==> config.mk <==
export PLATFORM = asap7
export DESIGN_NAME = line_fill_buffer
export DESIGN_NICKNAME = d
export VERILOG_FILES = /design/src/rtl/line_fill_buffer.sv
export SDC_FILE = /design/constraint.sdc
export NUM_CORES = 1
export LEC_CHECK = 0
export BUFFER_PORTS_ARGS = -buffer_cell BUFx2_ASAP7_75t_R
export CORE_UTILIZATION = 57
export CORNER = TC
export CTS_BUF_LIST = BUFx8_ASAP7_75t_R
export CTS_CLUSTER_DIAMETER = 25
export DETAILED_ROUTE_END_ITERATION = 8
export GPL_TIMING_DRIVEN = 0
export PLACE_DENSITY = 0.93
export SLEW_MARGIN = 20
export SYNTH_ARGS = -nofsm -noshare
export SYNTH_HDL_FRONTEND = slang
export SYNTH_SLANG_ARGS = --single-unit
==> constraint.sdc <==
# times in ps, capacitances in fF
create_clock -name clk_i -period 370 [get_ports clk_i]
set_input_delay 37 -clock clk_i [delete_from_list [all_inputs] [get_ports clk_i]]
set_output_delay 37 -clock clk_i [all_outputs]
set_load 5 [all_outputs]
==> src/rtl/line_fill_buffer.sv <==
// Line fill buffer: assembles one cache line from a byte-wide beat stream,
// critical byte first with wrap-around, and forwards the critical byte early.
//
// state  | meaning
// -------+--------------------------------------------------------------
// S_IDLE | waiting for start; line_data holds the last assembled line
// S_FILL | accepting beats into lane[ptr]; abort returns to S_IDLE
// S_DONE | single cycle with line_done high; always returns to S_IDLE
module line_fill_buffer #(
    parameter int DATA_W = 8,
    parameter int BEATS  = 16,
    parameter int OFF_W  = 4
) (
    input  logic                    clk_i,
    input  logic                    rst_n_i,
    input  logic                    start_i,
    input  logic [OFF_W-1:0]        start_offset_i,
    input  logic                    abort_i,
    input  logic                    beat_valid_i,
    input  logic [DATA_W-1:0]       beat_data_i,
    output logic                    beat_ready_o,
    output logic                    busy_o,
    output logic [BEATS*DATA_W-1:0] line_data_o,
    output logic [BEATS-1:0]        byte_mask_o,
    output logic                    crit_valid_o,
    output logic [DATA_W-1:0]       crit_data_o,
    output logic                    line_done_o
);

    typedef enum logic [1:0] {
        S_IDLE = 2'd0,
        S_FILL = 2'd1,
        S_DONE = 2'd2
    } state_e;

    localparam logic [OFF_W-1:0] LAST_BEAT = OFF_W'(BEATS - 1);

    state_e                  state_q, state_d;
    logic [OFF_W-1:0]        ptr_q, ptr_d;
    logic [OFF_W-1:0]        count_q, count_d;
    logic [BEATS*DATA_W-1:0] line_q, line_d;
    logic [BEATS-1:0]        mask_q, mask_d;
    logic [DATA_W-1:0]       crit_q, crit_d;
    logic                    crit_valid_q, crit_valid_d;
    logic                    done_q, done_d;

    always_comb begin
        state_d      = state_q;
        ptr_d        = ptr_q;
        count_d      = count_q;
        line_d       = line_q;
        mask_d       = mask_q;
        crit_d       = crit_q;
        crit_valid_d = 1'b0;
        done_d       = 1'b0;
        case (state_q)
            S_IDLE: begin
                if (start_i) begin
                    ptr_d   = start_offset_i;
                    count_d = '0;
                    mask_d  = '0;
                    line_d  = '0;
                    state_d = S_FILL;
                end
            end
            S_FILL: begin
                // Abort has priority, even over the final beat.
                if (abort_i) begin
                    mask_d  = '0;
                    state_d = S_IDLE;
                end else if (beat_valid_i) begin
                    line_d[int'(ptr_q)*DATA_W +: DATA_W] = beat_data_i;
                    mask_d[ptr_q] = 1'b1;
                    ptr_d         = ptr_q + OFF_W'(1);
                    count_d       = count_q + OFF_W'(1);
                    if (count_q == '0) begin
                        crit_d       = beat_data_i;
                        crit_valid_d = 1'b1;
                    end
                    if (count_q == LAST_BEAT) begin
                        done_d  = 1'b1;
                        state_d = S_DONE;
                    end
                end
            end
            S_DONE:  state_d = S_IDLE;
            default: state_d = S_IDLE;
        endcase
    end

    always_ff @(posedge clk_i or negedge rst_n_i) begin
        if (!rst_n_i) begin
            state_q      <= S_IDLE;
            ptr_q        <= '0;
            count_q      <= '0;
            line_q       <= '0;
            mask_q       <= '0;
            crit_q       <= '0;
            crit_valid_q <= 1'b0;
            done_q       <= 1'b0;
        end else begin
            state_q      <= state_d;
            ptr_q        <= ptr_d;
            count_q      <= count_d;
            line_q       <= line_d;
            mask_q       <= mask_d;
            crit_q       <= crit_d;
            crit_valid_q <= crit_valid_d;
            done_q       <= done_d;
        end
    end

    assign busy_o       = (state_q == S_FILL);
    assign beat_ready_o = (state_q == S_FILL) && !abort_i;
    assign line_data_o  = line_q;
    assign byte_mask_o  = mask_q;
    assign crit_valid_o = crit_valid_q;
    assign crit_data_o  = crit_q;
    assign line_done_o  = done_q;

endmodule

==> asap7_excerpts/config.mk <==
# Some lines of asap7/config.mk
# A value set with ?= is a default, which the design's own settings replace.
export DONT_USE_CELLS          = *x1p*_ASAP7* *xp*_ASAP7*
export DONT_USE_CELLS          += SDF* ICG*
export IO_PLACER_H             ?= M4
export IO_PLACER_V             ?= M5
export MIN_ROUTING_LAYER       ?= M2
export MIN_CLK_ROUTING_LAYER   ?= M4
export MAX_ROUTING_LAYER       ?= M7
==> asap7_excerpts/tech.lef <==
# Some lines of asap7/lef/asap7_tech_1x_201209.lef
LAYER M1
  TYPE ROUTING ;
  DIRECTION VERTICAL ;
  PITCH 0.036 ;
  WIDTH 0.018 ;
END M1
LAYER M2
  TYPE ROUTING ;
  DIRECTION HORIZONTAL ;
  WIDTH 0.018 ;
  PITCH 0.045 0.036 ;
END M2
LAYER M3
  TYPE ROUTING ;
  DIRECTION VERTICAL ;
  PITCH 0.036 ;
  WIDTH 0.018 ;
END M3
LAYER M4
  TYPE ROUTING ;
  DIRECTION HORIZONTAL ;
  PITCH 0.048 ;
  WIDTH 0.024 ;
END M4
LAYER M5
  TYPE ROUTING ;
  DIRECTION VERTICAL ;
  PITCH 0.048 ;
  WIDTH 0.024 ;
END M5
LAYER M6
  TYPE ROUTING ;
  DIRECTION HORIZONTAL ;
  PITCH 0.064 ;
  WIDTH 0.032 ;
END M6
LAYER M7
  TYPE ROUTING ;
  DIRECTION VERTICAL ;
  PITCH 0.064 ;
  WIDTH 0.032 ;
  TYPE ROUTING ;
  DIRECTION VERTICAL ;
END M7
# Some lines of asap7/lef/asap7sc7p5t_28_R_1x_220121a.lef
SITE asap7sc7p5t
  CLASS CORE ;
  SIZE 0.054 BY 0.270 ;
END asap7sc7p5t
==> asap7_excerpts/setRC.tcl <==
# Some lines of asap7/setRC.tcl
# kohm/um and fF/um, for estimates until the routed wires are extracted.
set_layer_rc -layer M2 -resistance 4.62311E-02 -capacitance 1.84542E-01
set_layer_rc -layer M3 -resistance 3.63251E-02 -capacitance 1.53955E-01
set_layer_rc -layer M4 -resistance 2.03083E-02 -capacitance 1.89434E-01
set_layer_rc -layer M5 -resistance 1.93005E-02 -capacitance 1.71593E-01
set_layer_rc -layer M6 -resistance 1.18619E-02 -capacitance 1.76146E-01
set_layer_rc -layer M7 -resistance 1.25311E-02 -capacitance 1.47030E-01
set_wire_rc -signal -resistance 3.23151E-02 -capacitance 1.73323E-01
set_wire_rc -clock -resistance 5.13971E-02 -capacitance 1.44549E-01
==> asap7_excerpts/cells.lib <==
/* Excerpt of the cell library that the flow read, with its values unchanged. It holds, for a
   selection of cell families, the type with the most instances after synthesis of the first run. It
   also covers part of the worst setup path after synthesis of the first run. Delay tables are given
   for some arcs of that path. Units and nominal conditions, the same in each file, are given once.
   Everything else is left out. */
/* asap7/lib/NLDM/asap7sc7p5t_AO_RVT_TT_nldm_211120.lib.gz */
library (asap7sc7p5t_AO_RVT_TT_nldm_211120) {
  delay_model : table_lookup;
  capacitive_load_unit (1,ff);
  leakage_power_unit : "1pW";
  time_unit : "1ps";
  voltage_unit : "1V";
  input_threshold_pct_fall : 50;
  input_threshold_pct_rise : 50;
  nom_temperature : 25;
  nom_voltage : 0.7;
  output_threshold_pct_fall : 50;
  output_threshold_pct_rise : 50;
  slew_lower_threshold_pct_fall : 10;
  slew_lower_threshold_pct_rise : 10;
  slew_upper_threshold_pct_fall : 90;
  slew_upper_threshold_pct_rise : 90;
  operating_conditions (PVT_0P7V_25C) {
    process : 1;
    temperature : 25;
    voltage : 0.7;
  }
  cell (AO32x1_ASAP7_75t_R) {
    area : 0.11664;
    leakage_power () {
      value : 118.948;
    }
    pin (Y) {
      direction : output;
      function : "(A1 * A2 * A3) + (B1 * B2)";
    }
    pin (A1) {
      direction : input;
      capacitance : 0.502399;
      rise_capacitance : 0.498511;
      fall_capacitance : 0.502399;
    }
    pin (A2) {
      direction : input;
      capacitance : 0.416872;
      rise_capacitance : 0.416872;
      fall_capacitance : 0.413182;
    }
    pin (A3) {
      direction : input;
      capacitance : 0.465327;
      rise_capacitance : 0.465327;
      fall_capacitance : 0.461051;
    }
    pin (B1) {
      direction : input;
      capacitance : 0.443051;
      rise_capacitance : 0.443051;
      fall_capacitance : 0.443037;
    }
    pin (B2) {
      direction : input;
      capacitance : 0.401133;
      rise_capacitance : 0.401133;
      fall_capacitance : 0.395474;
    }
  }
}
/* asap7/lib/NLDM/asap7sc7p5t_INVBUF_RVT_TT_nldm_220122.lib.gz */
library (asap7sc7p5t_INVBUF_RVT_TT_nldm_211120) {
  lu_table_template (delay_template_7x7_x1) {
    variable_1 : input_net_transition;
    variable_2 : total_output_net_capacitance;
  }
  cell (BUFx2_ASAP7_75t_R) {
    area : 0.0729;
    leakage_power () {
      value : 136.426;
    }
    pin (Y) {
      direction : output;
      function : "A";
      timing () {
        related_pin : "A";
        timing_sense : positive_unate;
        timing_type : combinational;
        cell_rise (delay_template_7x7_x1) {
          index_1 ("5, 10, 20, 40, 80, 160, 320");
          index_2 ("1.44, 2.88, 5.76, 11.52, 23.04, 46.08, 92.16");
          values ( \
            "17.1391, 20.4947, 26.5415, 38.1179, 60.9729, 106.576, 197.685", \
            "18.9382, 22.2233, 28.3809, 39.8884, 62.7182, 108.327, 199.436", \
            "22.2077, 25.515, 31.5351, 43.0399, 65.9169, 111.526, 202.637", \
            "27.6291, 31.04, 37.1229, 48.6769, 71.4952, 117.088, 208.215", \
            "34.9755, 38.488, 44.615, 56.2311, 79.1033, 124.755, 215.846", \
            "44.65, 48.4698, 54.6971, 66.3408, 89.2373, 135.164, 226.117", \
            "56.8816, 61.3067, 67.9985, 79.7046, 102.412, 148.057, 239.265" \
          );
        }
      }
    }
    pin (A) {
      direction : input;
      capacitance : 0.534279;
      rise_capacitance : 0.534279;
      fall_capacitance : 0.53423;
    }
  }
  cell (INVx1_ASAP7_75t_R) {
    area : 0.04374;
    leakage_power () {
      value : 51.1588;
    }
    pin (Y) {
      direction : output;
      function : "!A";
    }
    pin (A) {
      direction : input;
      capacitance : 0.619928;
      rise_capacitance : 0.619928;
      fall_capacitance : 0.619647;
    }
  }
}
/* asap7/lib/NLDM/asap7sc7p5t_OA_RVT_TT_nldm_211120.lib.gz */
library (asap7sc7p5t_OA_RVT_TT_nldm_211120) {
  cell (OAI22x1_ASAP7_75t_R) {
    area : 0.1458;
    leakage_power () {
      value : 175.944;
    }
    pin (Y) {
      direction : output;
      function : "(!A1 * !A2) + (!B1 * !B2)";
    }
    pin (A1) {
      direction : input;
      capacitance : 1.07027;
      rise_capacitance : 1.05422;
      fall_capacitance : 1.07027;
    }
    pin (A2) {
      direction : input;
      capacitance : 1.2082;
      rise_capacitance : 1.2082;
      fall_capacitance : 1.20629;
    }
    pin (B1) {
      direction : input;
      capacitance : 0.978748;
      rise_capacitance : 0.977069;
      fall_capacitance : 0.978748;
    }
    pin (B2) {
      direction : input;
      capacitance : 1.12179;
      rise_capacitance : 1.12179;
      fall_capacitance : 1.1063;
    }
  }
}
/* asap7/lib/NLDM/asap7sc7p5t_SEQ_RVT_TT_nldm_220123.lib */
library (asap7sc7p5t_SEQ_RVT_TT_nldm_220123) {
  lu_table_template (delay_template_7x7) {
    variable_1 : input_net_transition;
    variable_2 : total_output_net_capacitance;
  }
  cell (DFFASRHQNx1_ASAP7_75t_R) {
    area : 0.37908;
    leakage_power () {
      value : 288.555;
    }
    pin (QN) {
      direction : output;
      function : "IQN";
      timing () {
        related_pin : "CLK";
        timing_sense : non_unate;
        timing_type : rising_edge;
        cell_fall (delay_template_7x7) {
          index_1 ("5, 10, 20, 40, 80, 160, 320");
          index_2 ("0.72, 1.44, 2.88, 5.76, 11.52, 23.04, 46.08");
          values ( \
            "52.3163, 58.133, 67.2161, 80.6453, 102.26, 141.037, 216.121", \
            "54.0278, 59.8579, 68.9454, 82.3745, 103.994, 142.767, 217.848", \
            "57.3852, 63.2169, 72.3062, 85.7377, 107.359, 146.133, 221.215", \
            "63.0432, 68.8819, 77.9739, 91.4094, 113.046, 151.79, 226.828", \
            "71.2421, 77.1001, 86.1947, 99.6339, 121.274, 160.028, 235.072", \
            "82.509, 88.3227, 97.4044, 110.844, 132.466, 171.227, 246.26", \
            "97.6352, 103.419, 112.47, 125.896, 147.549, 186.348, 261.403" \
          );
        }
      }
    }
    pin (CLK) {
      direction : input;
      capacitance : 0.462899;
      rise_capacitance : 0.462899;
      fall_capacitance : 0.461096;
    }
    pin (D) {
      direction : input;
      capacitance : 0.561679;
      rise_capacitance : 0.561679;
      fall_capacitance : 0.558755;
    }
    pin (RESETN) {
      direction : input;
      capacitance : 0.73979;
      rise_capacitance : 0.73979;
      fall_capacitance : 0.737324;
    }
    pin (SETN) {
      direction : input;
      capacitance : 1.07945;
      rise_capacitance : 1.07724;
      fall_capacitance : 1.07945;
    }
    ff (IQN,IQNN) {
      clear : "!SETN";
      clocked_on : "CLK";
      next_state : "!D";
      preset : "!RESETN";
    }
  }
}
/* asap7/lib/NLDM/asap7sc7p5t_SIMPLE_RVT_TT_nldm_211120.lib.gz */
library (asap7sc7p5t_SIMPLE_RVT_TT_nldm_211120) {
  lu_table_template (delay_template_7x7_x1) {
    variable_1 : input_net_transition;
    variable_2 : total_output_net_capacitance;
  }
  cell (NAND2x1_ASAP7_75t_R) {
    area : 0.08748;
    pin (Y) {
      direction : output;
      function : "(!A) + (!B)";
      timing () {
        related_pin : "B";
        timing_sense : negative_unate;
        timing_type : combinational;
        cell_fall (delay_template_7x7_x1) {
          index_1 ("5, 10, 20, 40, 80, 160, 320");
          index_2 ("0.72, 1.44, 2.88, 5.76, 11.52, 23.04, 46.08");
          values ( \
            "6.5223, 8.65977, 12.8212, 21.0656, 37.5115, 70.413, 136.198", \
            "8.14373, 10.2745, 14.4145, 22.6994, 39.1016, 72.107, 137.834", \
            "10.2158, 13.1088, 17.7457, 25.9856, 42.3784, 75.3163, 141.036", \
            "12.9037, 16.8992, 23.1671, 32.7547, 49.335, 82.1571, 147.899", \
            "15.9811, 21.3879, 30.0204, 43.0511, 62.8081, 95.4389, 161.352", \
            "19.2702, 26.6206, 38.4652, 56.308, 82.4591, 122.475, 188.335", \
            "21.6028, 31.7518, 47.6553, 72.2157, 108.6, 161.703, 241.635" \
          );
        }
      }
    }
    pin (A) {
      direction : input;
      capacitance : 0.990183;
      rise_capacitance : 0.990183;
      fall_capacitance : 0.953971;
    }
    pin (B) {
      direction : input;
      capacitance : 0.990331;
      rise_capacitance : 0.988843;
      fall_capacitance : 0.990331;
    }
  }
}
Cells and area after synthesis of the first run, for the excerpt's cell types.
Instances and area: INVx1 (count 169, area of all instances 7.392 µm²); DFFASRHQNx1 (count 164, area of all instances 62.169 µm²); AO32x1 (count 96, area of all instances 11.197 µm²); BUFx2 (count 41, area of all instances 2.989 µm²); OAI22x1 (count 34, area of all instances 4.957 µm²); NAND2x1 (count 14, area of all instances 1.225 µm²); types not in the excerpt (22) (count 155, area of all instances 15.790 µm²); all cells (count 673, area of all instances 105.720 µm²).

Cell delays on the worst setup path before layout of the first run. No wires, ideal clock.

Path kind: register to register. Clock arrival at the launching flip-flop: 0.0 ps.

Arc by arc: DFFASRHQNx1 (pins CLK->QN, edge in and out rise->fall, input transition 0.0 ps, fanout 6, load capacitance 3.29 fF, arc delay 67.4 ps, arrival at the output 67.4 ps); INVx1 (pins A->Y, edge in and out fall->rise, input transition 40.8 ps, fanout 3, load capacitance 2.08 fF, arc delay 24.2 ps, arrival at the output 91.6 ps); NAND2x1 (pins B->Y, edge in and out rise->fall, input transition 28.3 ps, fanout 3, load capacitance 2.72 fF, arc delay 19.4 ps, arrival at the output 111.0 ps); INVx1 (pins A->Y, edge in and out fall->rise, input transition 26.0 ps, fanout 10, load capacitance 7.29 fF, arc delay 40.7 ps, arrival at the output 151.7 ps); BUFx2 (pins A->Y, edge in and out rise->rise, input transition 66.9 ps, fanout 10, load capacitance 10.77 fF, arc delay 52.3 ps, arrival at the output 203.9 ps); AOI22x1 (pins B2->Y, edge in and out rise->fall, input transition 51.2 ps, fanout 1, load capacitance 0.98 fF, arc delay 21.0 ps, arrival at the output 224.9 ps); AOI22x1 (pins B1->Y, edge in and out fall->rise, input transition 24.5 ps, fanout 1, load capacitance 0.56 fF, arc delay 16.9 ps, arrival at the output 241.8 ps).

Data arrival time: 241.8 ps. Required time: 341.4 ps. Path slack: 99.7 ps.

==> summary.txt, run 1 <==
Status
  • Outcome: finished clean

Placed design
  • Pre-CTS setup slack: approximately 73 ps
  • Inst Count DP: around 1.1k
  • Gpl congestion: around 0.59
  • PortBufs: roughly 170
  • DP Wirelength: 1930 um

Finish
  • Final #Nets: 1054
  • Fill count: between 800 and 900
  • Multi-input gate area: roughly 32 um2
  • Share of cells above drive strength 1: between 20% and 30%
  • N_diodes: 0
  • P&R area growth vs syn: 26.85%
  • Post-Layout Cell Count: between 1k and 1.5k
  • Reg area: 62.17 um2

Synth
  • Seq/Total Area, Yosys: between 50% and 60%
  • Most common cell in the netlist: INVx1
  • Netlist cell types: 28
  • FF+latch count, synth: about 160
  • Mapped cell area: approximately 110 um2
  • Synth cell count leaders: INVx1, DFFASRHQNx1, AO32x1
  • Dominant cell type by area after synthesis: DFFASRHQNx1
  • Share of the synthesized area in the top cell type: 58.81%
  • Main synth FF type: DFFASRHQNx1
  • Top cells by area, synth: DFFASRHQNx1, AO32x1, INVx1
  • Ys Warns: 1
  • Avg Cell Area, Syn: about 0.16 um2
  • Ys async rst share: 100.0%
  • Mapped Cells: 673

STA
  • Rel. slew slack: 42.54%
  • Slew Limit Fails: 0
  • Final worst path period need: roughly 350 ps
  • F_max: 2867 MHz
  • Hold WS: between 7 and 8 ps
  • Fin. Hold Viols: 0
  • Final setup fails: 0
  • RSZ-0062 raised after global routing: false
  • Worst setup margin: about 21 ps
  • Measured slew at the worst slew-check pin: between 150 and 200 ps
  • Clk_skew: around 4.7 ps
  • Setup TNS: 0 ps
  • Final worst path period share: 94.25%

Global routing
  • Number of global-route vias before repair: roughly 7.5k
  • Largest net degree at the start of global routing: between 70 and 80
  • First-pass GRT wire length: 3967 um
  • Total GRT Usage: 12.82%
  • Total grt overflow: 0

Worst setup path
  • Setup crit end kind: output port
  • Arrival @ worst endpoint: 312 ps
  • CP required: about 330 ps
  • CP Class: reg -> out
  • Max FO, Critical Path: 10
  • Critical path launch point type: flip-flop

Power
  • Combinational power share: a little under two fifths
  • Clk pwr share: 29.7%
  • PwrDens: approximately 9400 nW/um2
  • Internal Power: approximately 0.7 mW
  • IR drop worst, VDD: roughly 3.8 mV
  • Leak: 93.97 nW
  • Switching pwr: between 0.5 and 0.6 mW
  • Switching part of the total power: 42.89%
  • PnR Total Power: 1.263 mW
  • Flop pwr share: about a third

Route
  • Vias per inst: 7.358
  • Post-DRT Antenna Nets: 0
  • Routed wl M3: around 1300 um
  • Drt wl/cell: ~2.2 um
  • 1st-iter DRT viols: just over 300
  • DRT M2 WL: ~690 um
  • Total wire length: 2575 um
  • Drt first pass iters: 4
  • Vias: between 8k and 9k
  • DR WL M4: 448 um
  • DRC: 0

Clocking
  • Root Driver: BUFx8
  • Clock Sinks: around 160
  • Clock buffer depth: 2
  • Htree depth: 4
  • Clock transition at the registers of the reported paths: between 15 and 20 ps
  • TritonCTS Buffers: 17
  • CTS tree: built
  • Clock Latency Late Sink: around 64 ps

Worst hold path
  • Tightest Hold Check Type: in -> reg

Floorplanning
  • Die Wd: around 16 um
  • Initial core utilization: roughly 58%
  • Die H: 15.62 um
  • FP Rows: 50
  • Io pins: between 150 and 200
  • DIE AREA: ~240 um2
  • Core ar.: about 180 um2

Run
  • Max_cap viols: 0
[final timing paths]
kind                                             start                      endpoint  slack, ps  cells after the start
max in group asynchronous                      rst_n_i  line_data_o[123]$_DFFE_PN0P_        244                      5
max                             state_q[1]$_DFFE_PN0P_                  beat_ready_o         21                      5
min reg2reg                line_data_o[49]$_DFFE_PN0P_   line_data_o[49]$_DFFE_PN0P_         57                      1
min in group asynchronous                      rst_n_i  line_data_o[127]$_DFFE_PN0P_         14                      4
max reg2reg                     state_q[1]$_DFFE_PN0P_          ptr_q[0]$_DFFE_PN0P_         70                      5
min                                     beat_data_i[4]    crit_data_o[4]$_DFFE_PN0P_          8                      3
[registers in the layout (all words and copies together) (netlist names)]
register      count
count_q           4
crit_valid_o      1
line_done_o       1
byte_mask_o      16
line_data_o     128
ptr_q             4
crit_data_o       8
state_q           2
[cells in the final DEF, fill, tap and decap left out]
cell type / synthesis / layout
AND2x2: 18 / 18
AND3x1: 8 / 8
AND4x1: 13 / 13
AO21x1: 11 / 11
AO221x1: 1 / 1
AO22x1: 16 / 16
AO32x1: 96 / 96
AOI21x1: 1 / 1
AOI22x1: 8 / 8
BUFx12f: 1 / 1
BUFx2: 41 / 219
BUFx24: 0 / 2
BUFx3: 2 / 3
BUFx6f: 1 / 2
BUFx8: 0 / 18
DFFASRHQNx1: 164 / 164
INVx1: 169 / 171
INVx2: 1 / 4
INVx3: 0 / 2
INVx4: 0 / 2
INVx5: 0 / 4
INVx6: 0 / 1
NAND2x1: 14 / 14
NAND3x1: 1 / 1
NOR2x1: 22 / 22
OA211x2: 1 / 1
OA21x2: 19 / 19
OAI21x1: 4 / 4
OAI22x1: 34 / 34
OR2x2: 7 / 7
OR3x1: 11 / 11
OR4x1: 7 / 7
OR5x1: 1 / 1
TIEHIx1: 1 / 164
[power groups by stage]
stage	combinational, mW	clock (mW)	sequential, mW
after floorplan	0.345	0	0.426
after global placement	0.450	0	0.428
after detailed placement	0.457	0	0.430
after CTS	0.461	0.376	0.421
after global routing	0.484	0.391	0.422
final	0.468	0.375	0.420
[cell type report]
class | instances | area share (%)
buffer | 45 | 2.664
clock buffer | 18 | 2.348
clock inverter | 14 | 0.8154
inverter | 170 | 5.566
multi-input combinational | 293 | 24.22
sequential | 164 | 46.36
tap | 100 | 2.174
tie | 164 | 5.349
timing repair buffer | 182 | 10.50
[metrics by stage]
stage	utilization [%]	instance area (um2)
after detailed placement	70.64	129.3
after CTS	73.24	134.0
after floorplan	-	112.8
after global placement	70.12	128.3
after global routing	73.29	134.1
final	73.29	134.1
[worst max-delay path, stage by stage, from the launching register on]
cell and delay, ps:
DFFASRHQNx1 80, BUFx2 43, BUFx2 38, AND3x1 31
BUFx2 23, BUFx2 28
[metal layers]
| layer | vias to the layer above | global-route usage [%] | part of all wire (%) |
|---|---|---|---|
| M1 | 2885 | - | - |
| M2 | 4512 | 28.37 | 27 |
| M3 | 916 | 26.50 | 51 |
| M4 | 149 | 3.687 | 17 |
| M5 | 0 | 4.553 | 5.0 |
| M6 | 0 | 0 | 0 |
| M7 | - | 0 | 0 |
[kinds of logic after synthesis]
kind of cell,synth area share [%]
buffers and inverters,10.43
AO/OA/AOI/OAI,21.91
flip-flops,58.81
AND/OR/NAND/NOR,8.813
other,0.04137
[repair_timing]
item	4_1_cts	5_1_grt
setup endpoints to repair	0	2
gates resized for setup	0	1
endpoints found under the hold margin	52	0
setup buffers	0	1
hold buffers	7	0
Power figures use the tool's default switching activity.
==> run 2: changes to the inputs <==
--- a/config.mk
+++ b/config.mk
@@ -13,6 +13,7 @@
 export DETAILED_ROUTE_END_ITERATION = 8
 export GPL_TIMING_DRIVEN = 0
 export PLACE_DENSITY = 0.93
+export RECOVER_POWER = 100
 export SLEW_MARGIN = 20
 export SYNTH_ARGS = -nofsm -noshare
 export SYNTH_HDL_FRONTEND = slang
==> constraint.sdc (replaced) <==
# times in ps, capacitances in fF
create_clock -name clk_i -period 344 [get_ports clk_i]
set_input_delay 34.4 -clock clk_i [delete_from_list [all_inputs] [get_ports clk_i]]
set_output_delay 34.4 -clock clk_i [all_outputs]
set_load 5 [all_outputs]
==> summary.txt, run 2 (same netlist as run 1, synthesis figures left out) <==
STA
  • Rel. slew slack: -5.817% (-48 points)
  • Fin. Hold Viols: 0 (unchanged)
  • Final worst path period need: about 330 ps
  • Setup TNS: 0 ps (unchanged)
  • F_max: 2993 MHz
  • Measured slew at the worst slew-check pin: 338.6 ps (+154.8 ps)
  • Slew Limit Fails: 75 (+75)
  • Clk_skew: 5.216 ps (+0.4792 ps)
  • Final setup fails: 0 (unchanged)
  • Final worst path period share: between 90% and 100%

Global routing
  • Total GRT Usage: 12.79% (-0.037 points)
  • First-pass GRT wire length: 3961 um (-0.15%)
  • Total grt overflow: 0 (unchanged)
  • Largest net degree at the start of global routing: 75 (unchanged)
  • Number of global-route vias before repair: 7482 (+0.040%)

Status
  • Failing checks: slew limit
  • Outcome: finished with violations

Clocking
  • CTS tree: built
  • Clock Sinks: 164 (unchanged)
  • TritonCTS Buffers: 17 (unchanged)
  • Htree depth: 4 (unchanged)
  • Clock buffer depth: 2 (unchanged)
  • Root Driver: BUFx8
  • Clock Latency Late Sink: 65 ps (about the same)
  • Clock transition at the registers of the reported paths: 17 ps (about the same)

Worst hold path
  • Tightest Hold Check Type: in -> reg

Power
  • Flop pwr share: 33.4% (about the same)
  • Clk pwr share: 29.8% (about the same)
  • Leak: 92.89 nW (-1.2%)
  • IR drop worst, VDD: 4.122 mV (+7.6%)
  • PwrDens: 10160 nW/um2 (+7.9%)
  • Internal Power: 0.7724 mW (+7.1%)
  • Switching part of the total power: 43.00% (+0.11 points)
  • Combinational power share: 36.8% (-0.2 points)
  • Switching pwr: 0.5827 mW (+7.5%)

Floorplanning
  • Io pins: 173 (unchanged)
  • Die Wd: 15.62 um (unchanged)
  • FP Rows: 50 (unchanged)
  • Initial core utilization: 57.78% (unchanged)
  • DIE AREA: 243.9 um2 (unchanged)
  • Die H: 15.62 um (unchanged)
  • Core ar.: 183.0 um2 (unchanged)

Worst setup path
  • CP required: 310 ps (-23 ps)
  • CP Class: reg -> out
  • Crit path buffers/inverters: 3 (-1)
  • CP cell instances: NAND2x1 > INVx2 > BUFx2 > BUFx2
  • Max incr delay on CP: 77 ps (-3 ps)
  • Critical path launch point type: flip-flop
  • Max FO, Critical Path: 10 (unchanged)
  • Most frequent CP cell: BUFx2
  • Arrival @ worst endpoint: 300 ps (-12 ps)
  • Setup crit end kind: output port
  • Critical path's top delay family: buffers and inverters
  • Critical-path top delay cell: DFFASRHQNx1

Route
  • Drt wl/cell: 2.231 um (-0.35%)
  • DRC: 0 (unchanged)
  • DRT M2 WL: 702 um (+2.3%)
  • DR WL M4: 426 um (-4.9%)
  • Post-DRT Antenna Nets: 0 (unchanged)
  • Vias per inst: 7.334 (-0.33%)
  • Vias: 8434 (-0.33%)
  • Drt first pass iters: 4 (unchanged)
  • Routed wl M3: 1306 um (-0.38%)
  • 1st-iter DRT viols: 348 (+14%)
  • Total wire length: 2566 um (-0.35%)

Finish
  • Share of cells above drive strength 1: 28.86% (unchanged)
  • Commonest non-fill, non-tap cell in the layout: BUFx2
  • Most frequent cells in the layout: BUFx2, INVx1, DFFASRHQNx1, TIEHIx1, AO32x1
  • Reg area: 62.17 um2 (unchanged)
  • Fill count: 853 (+0.83%)
  • Util after Layout: 72.88% (-0.41 points)
  • N_diodes: 0 (unchanged)
  • Max reg flops: 128 (unchanged)
  • Multi-input gate area: 32.48 um2 (unchanged)
  • Final #Nets: 1054 (unchanged)
  • P&R area growth vs syn: 26.13%

Placed design
  • DP Wirelength: 1930 um (unchanged)
  • Gpl congestion: 0.5919 (unchanged)
  • PortBufs: 172 (unchanged)

Run
  • Max_cap viols: 0 (unchanged)
[run 2: cell types whose count changed in the layout (fill, tap and decap cells not counted)]
cell    change
BUFx3       +3
BUFx6f      -1
BUFx24      -2
[run 2: per-layer routing]
layer	track usage (%)	share of wire [%]	vias to the layer above
M4	3.687	17	157
M3	26.58	51	957
M2	28.10	27	4435
M1	-	-	2885
M6	0	0	0
M5	4.520	5.1	0
M7	0	0	-
[run 2: worst paths after layout]
check	startpoint	to	slack, ps	cells after the start
worst min-delay path	beat_data_i[3]	crit_data_o[3]$_DFFE_PN0P_	5	3
min in group asynchronous	rst_n_i	line_data_o[11]$_DFFE_PN0P_	51	4
worst max register to register	state_q[1]$_DFFE_PN0P_	ptr_q[0]$_DFFE_PN0P_	33	6
max in group asynchronous	rst_n_i	line_data_o[39]$_DFFE_PN0P_	179	4
worst max-delay path	state_q[1]$_DFFE_PN0P_	busy_o	10	4
worst min register to register	line_data_o[49]$_DFFE_PN0P_	line_data_o[49]$_DFFE_PN0P_	57	1
[run 2: tightest hold or removal path: stages]
cell    delay [ps]
BUFx2           17
AND4x1          16
AO21x1          17
[run 2: layout make-up]
type	instances	share of cell area, %
inverter	170	5.598
clock inverter	14	0.8200
sequential	164	46.62
buffer	44	2.635
multi-input combinational	293	24.36
clock buffer	18	2.362
tap	100	2.187
tie	164	5.379
timing repair buffer	183	10.04
[run 2: per-stage QoR]
step	power (mW)	instance area, um2	std cells	worst slack, ps	hold slack (ps)
after floorplan	0.8288	112.8	836	73.65	13.24
after global placement	0.9447	128.3	1108	29.29	56.96
after detailed placement	0.9535	129.3	1110	46.83	41.51
after CTS	1.354	134.0	1149	1.445	3.272
after global routing	1.391	133.3	1150	-0.5541	1.023
final	1.355	133.3	1150	9.841	4.561
[run 2: power groups by stage]
stage	sequential, mW	clock, mW	combinational, mW
global route	0.455	0.421	0.516
floorplan	0.458	0	0.371
CTS	0.452	0.404	0.497
detailed placement	0.462	0	0.491
finish	0.452	0.404	0.499
global placement	0.461	0	0.484
[run 2: what timing repair did]
action                                 in CTS  in global routing
setup endpoints to repair                   2                  2
setup buffers                               1                  2
resized for setup                           1                  1
endpoints found under the hold margin      52                  0
hold buffers                                6                  0
==> run 3: changes to the inputs <==
--- a/config.mk
+++ b/config.mk
@@ -6,13 +6,16 @@
 export NUM_CORES = 1
 export LEC_CHECK = 0
 export BUFFER_PORTS_ARGS = -buffer_cell BUFx2_ASAP7_75t_R
-export CORE_UTILIZATION = 57
+export CELL_PAD_IN_SITES_DETAIL_PLACEMENT = 1
+export CELL_PAD_IN_SITES_GLOBAL_PLACEMENT = 1
+export CORE_ASPECT_RATIO = 0.7
+export CORE_UTILIZATION = 46
 export CORNER = TC
 export CTS_BUF_LIST = BUFx8_ASAP7_75t_R
 export CTS_CLUSTER_DIAMETER = 25
 export DETAILED_ROUTE_END_ITERATION = 8
 export GPL_TIMING_DRIVEN = 0
-export PLACE_DENSITY = 0.93
+export PLACE_DENSITY = 0.94
 export RECOVER_POWER = 100
 export SLEW_MARGIN = 20
 export SYNTH_ARGS = -nofsm -noshare
==> summary.txt, run 3 (same netlist as run 1, synthesis figures left out) <==
Status
  • Outcome: finished with violations
  • Failing checks: slew limit

Worst setup path
  • Critical-path top delay cell: DFFASRHQNx1
  • CP cell instances: BUFx3 > BUFx2 > AND3x1 > BUFx2 > BUFx2
  • CP required: 310 ps (about the same)
  • CP Class: reg -> out
  • Crit path buffers/inverters: 4 (+1)
  • Most frequent CP cell: BUFx2
  • Critical path depth in cells: 5 (+1)
  • Max incr delay on CP: 71 ps (-7 ps)
  • Critical path launch point type: flip-flop
  • Setup crit end kind: output port
  • Max FO, Critical Path: 10 (unchanged)
  • Critical path's top delay family: buffers and inverters
  • Reg2Reg Depth: 6 (unchanged)
  • Arrival @ worst endpoint: 295 ps (-4 ps)

Clocking
  • Clock transition at the registers of the reported paths: 18 ps (about the same)
  • Htree depth: 4 (unchanged)
  • Root Driver: BUFx8
  • CTS tree: built
  • Clock buffer depth: 2 (unchanged)
  • Clock Latency Late Sink: 64 ps (about the same)
  • TritonCTS Buffers: 17 (unchanged)
  • Clock Sinks: 164 (unchanged)

Finish
  • Max reg flops: 128 (unchanged)
  • N_diodes: 0 (unchanged)
  • Most frequent cells in the layout: BUFx2, INVx1, DFFASRHQNx1, TIEHIx1, AO32x1
  • Final #Nets: 1053 (-0.095%)
  • P&R area growth vs syn: 26.05% (about the same)
  • Final instance area: 133.3 um2 (about the same)
  • Commonest non-fill, non-tap cell in the layout: BUFx2
  • Share of cells above drive strength 1: 28.88% (about the same)

Floorplanning
  • Die H: 14.68 um (-6.0%)
  • Initial core utilization: 47.05% (-11 points)
  • DIE AREA: 295.4 um2 (+21%)
  • FP Rows: 46 (-8.0%)
  • Die Wd: 20.12 um (+29%)
  • Core ar.: 224.7 um2 (+23%)
  • Io pins: 173 (unchanged)

Placed design
  • PortBufs: 172 (unchanged)
  • Placement Cell Area: 129.0 um2 (-0.18%)
  • Gpl congestion: 0.5965 (+0.78%)
  • DP Wirelength: 2150 um (+11%)

Route
  • Drt wl/cell: 2.569 um (+15%)
  • Vias: 8608 (+2.1%)
  • DRC: 0 (unchanged)
  • Vias per inst: 7.544 (+2.9%)
  • Drt first pass iters: 6 (+2)
  • Post-DRT Antenna Nets: 0 (unchanged)
  • 1st-iter DRT viols: 284 (-18%)
  • Total wire length: 2931 um (+14%)

Worst hold path
  • Tightest Hold Check Type: in -> reg
  • Worst hold path depth: 3 (unchanged)

STA
  • Slew Limit Fails: 29 (-61%)
  • Hold WS: 5.676 ps (+1.115 ps)
  • Measured slew at the worst slew-check pin: 325.3 ps (-13.27 ps)
  • Fin. Hold Viols: 0 (unchanged)
  • Rel. slew slack: -1.670% (+4.1 points)
  • Final worst path period share: 95.89% (-1.3 points)
  • RSZ-0062 raised after global routing: false
  • F_max: 3032 MHz (+1.3%)
  • Final worst path period need: 329.9 ps (-4.300 ps)
  • Final setup fails: 0 (unchanged)
  • Setup TNS: 0 ps (unchanged)
  • Clk_skew: 5.089 ps (-0.1262 ps)

Run
  • Max_cap viols: 0 (unchanged)

Power
  • PwrDens: 10460 nW/um2 (+3.0%)
  • IR drop worst, VDD: 3.289 mV (-20%)
  • Leak: 92.83 nW (about the same)

Global routing
  • Largest net degree at the start of global routing: 66 (-12%)
  • Number of global-route vias before repair: 7862 (+5.1%)
  • First-pass GRT wire length: 4481 um (+13%)
  • Total GRT Usage: 12.19% (-0.59 points)
  • Total grt overflow: 0 (unchanged)
## run 3: changes by cell type in the layout (fill, tap and decap cells not counted), sizes merged
cell  before  now
INV      184  181
BUF      245  247
## run 3: layout make-up
cell class                 instances  area [um2]
inverter                         170       7.450
multi-input combinational        293       32.48
buffer                            44       3.412
clock buffer                      21       3.674
clock inverter                    11      0.9331
timing repair buffer             182       13.28
sequential                       164       62.17
fill                            1593       91.42
tap                               92       2.683
tie                              164       7.173
## run 3: metal layers
| layer | wire (um) | up-vias | GRT usage [%] |
|---|---|---|---|
| M3 | 1348 | 894 | 22.77 |
| M2 | 1008 | 4720 | 29.56 |
| M7 | 0 | - | 0 |
| M6 | 0 | 0 | 0 |
| M5 | 89 | 0 | 2.847 |
| M4 | 484 | 111 | 4.945 |
| M1 | - | 2883 | - |
## run 3: worst min-delay path: cells and delay by family
family	cells	cell delay, ps
buffers and inverters	1	17
and+or+nand+nor	1	16
AOI/OAI and AO/OA	1	17
## run 3: metrics by stage
step	worst slack (ps)	util [%]	instances	power, mW
CTS	1.282	59.75	1142	1.397
global route	3.427	59.31	1141	1.434
floorplan	73.65	-	836	0.8288
detailed placement	29.94	57.42	1102	0.9625
finish	14.14	59.31	1141	1.394
global placement	15.50	57.00	1100	0.9532
## run 3: worst paths after layout
check	endpoint	slack, ps	startpoint
worst max-delay path	beat_ready_o	14	state_q[1]$_DFFE_PN0P_
worst min-delay path	crit_data_o[0]$_DFFE_PN0P_	6	beat_data_i[0]
worst max register to register	ptr_q[0]$_DFFE_PN0P_	15	state_q[1]$_DFFE_PN0P_
worst min register to register	line_data_o[115]$_DFFE_PN0P_	57	line_data_o[115]$_DFFE_PN0P_
max in group asynchronous	byte_mask_o[3]$_DFFE_PN0P_	54	rst_n_i
min in group asynchronous	line_data_o[91]$_DFFE_PN0P_	48	rst_n_i
## run 3: power by group
| group | internal (mW) | total [mW] | switching, mW |
|---|---|---|---|
| clock | 0.221 | 0.436 | 0.216 |
| sequential | 0.424 | 0.452 | 0.0278 |
| combinational | 0.153 | 0.506 | 0.353 |
## run 3: what timing repair did
item                                    4_1_cts  5_1_grt
setup buffers                                 2        0
hold buffers                                  6        0
endpoints found under the hold margin        46        0
cloned                                        0        0
endpoints found under the setup margin        2        1
pin swaps                                     0        0
gates resized for setup                       1        1
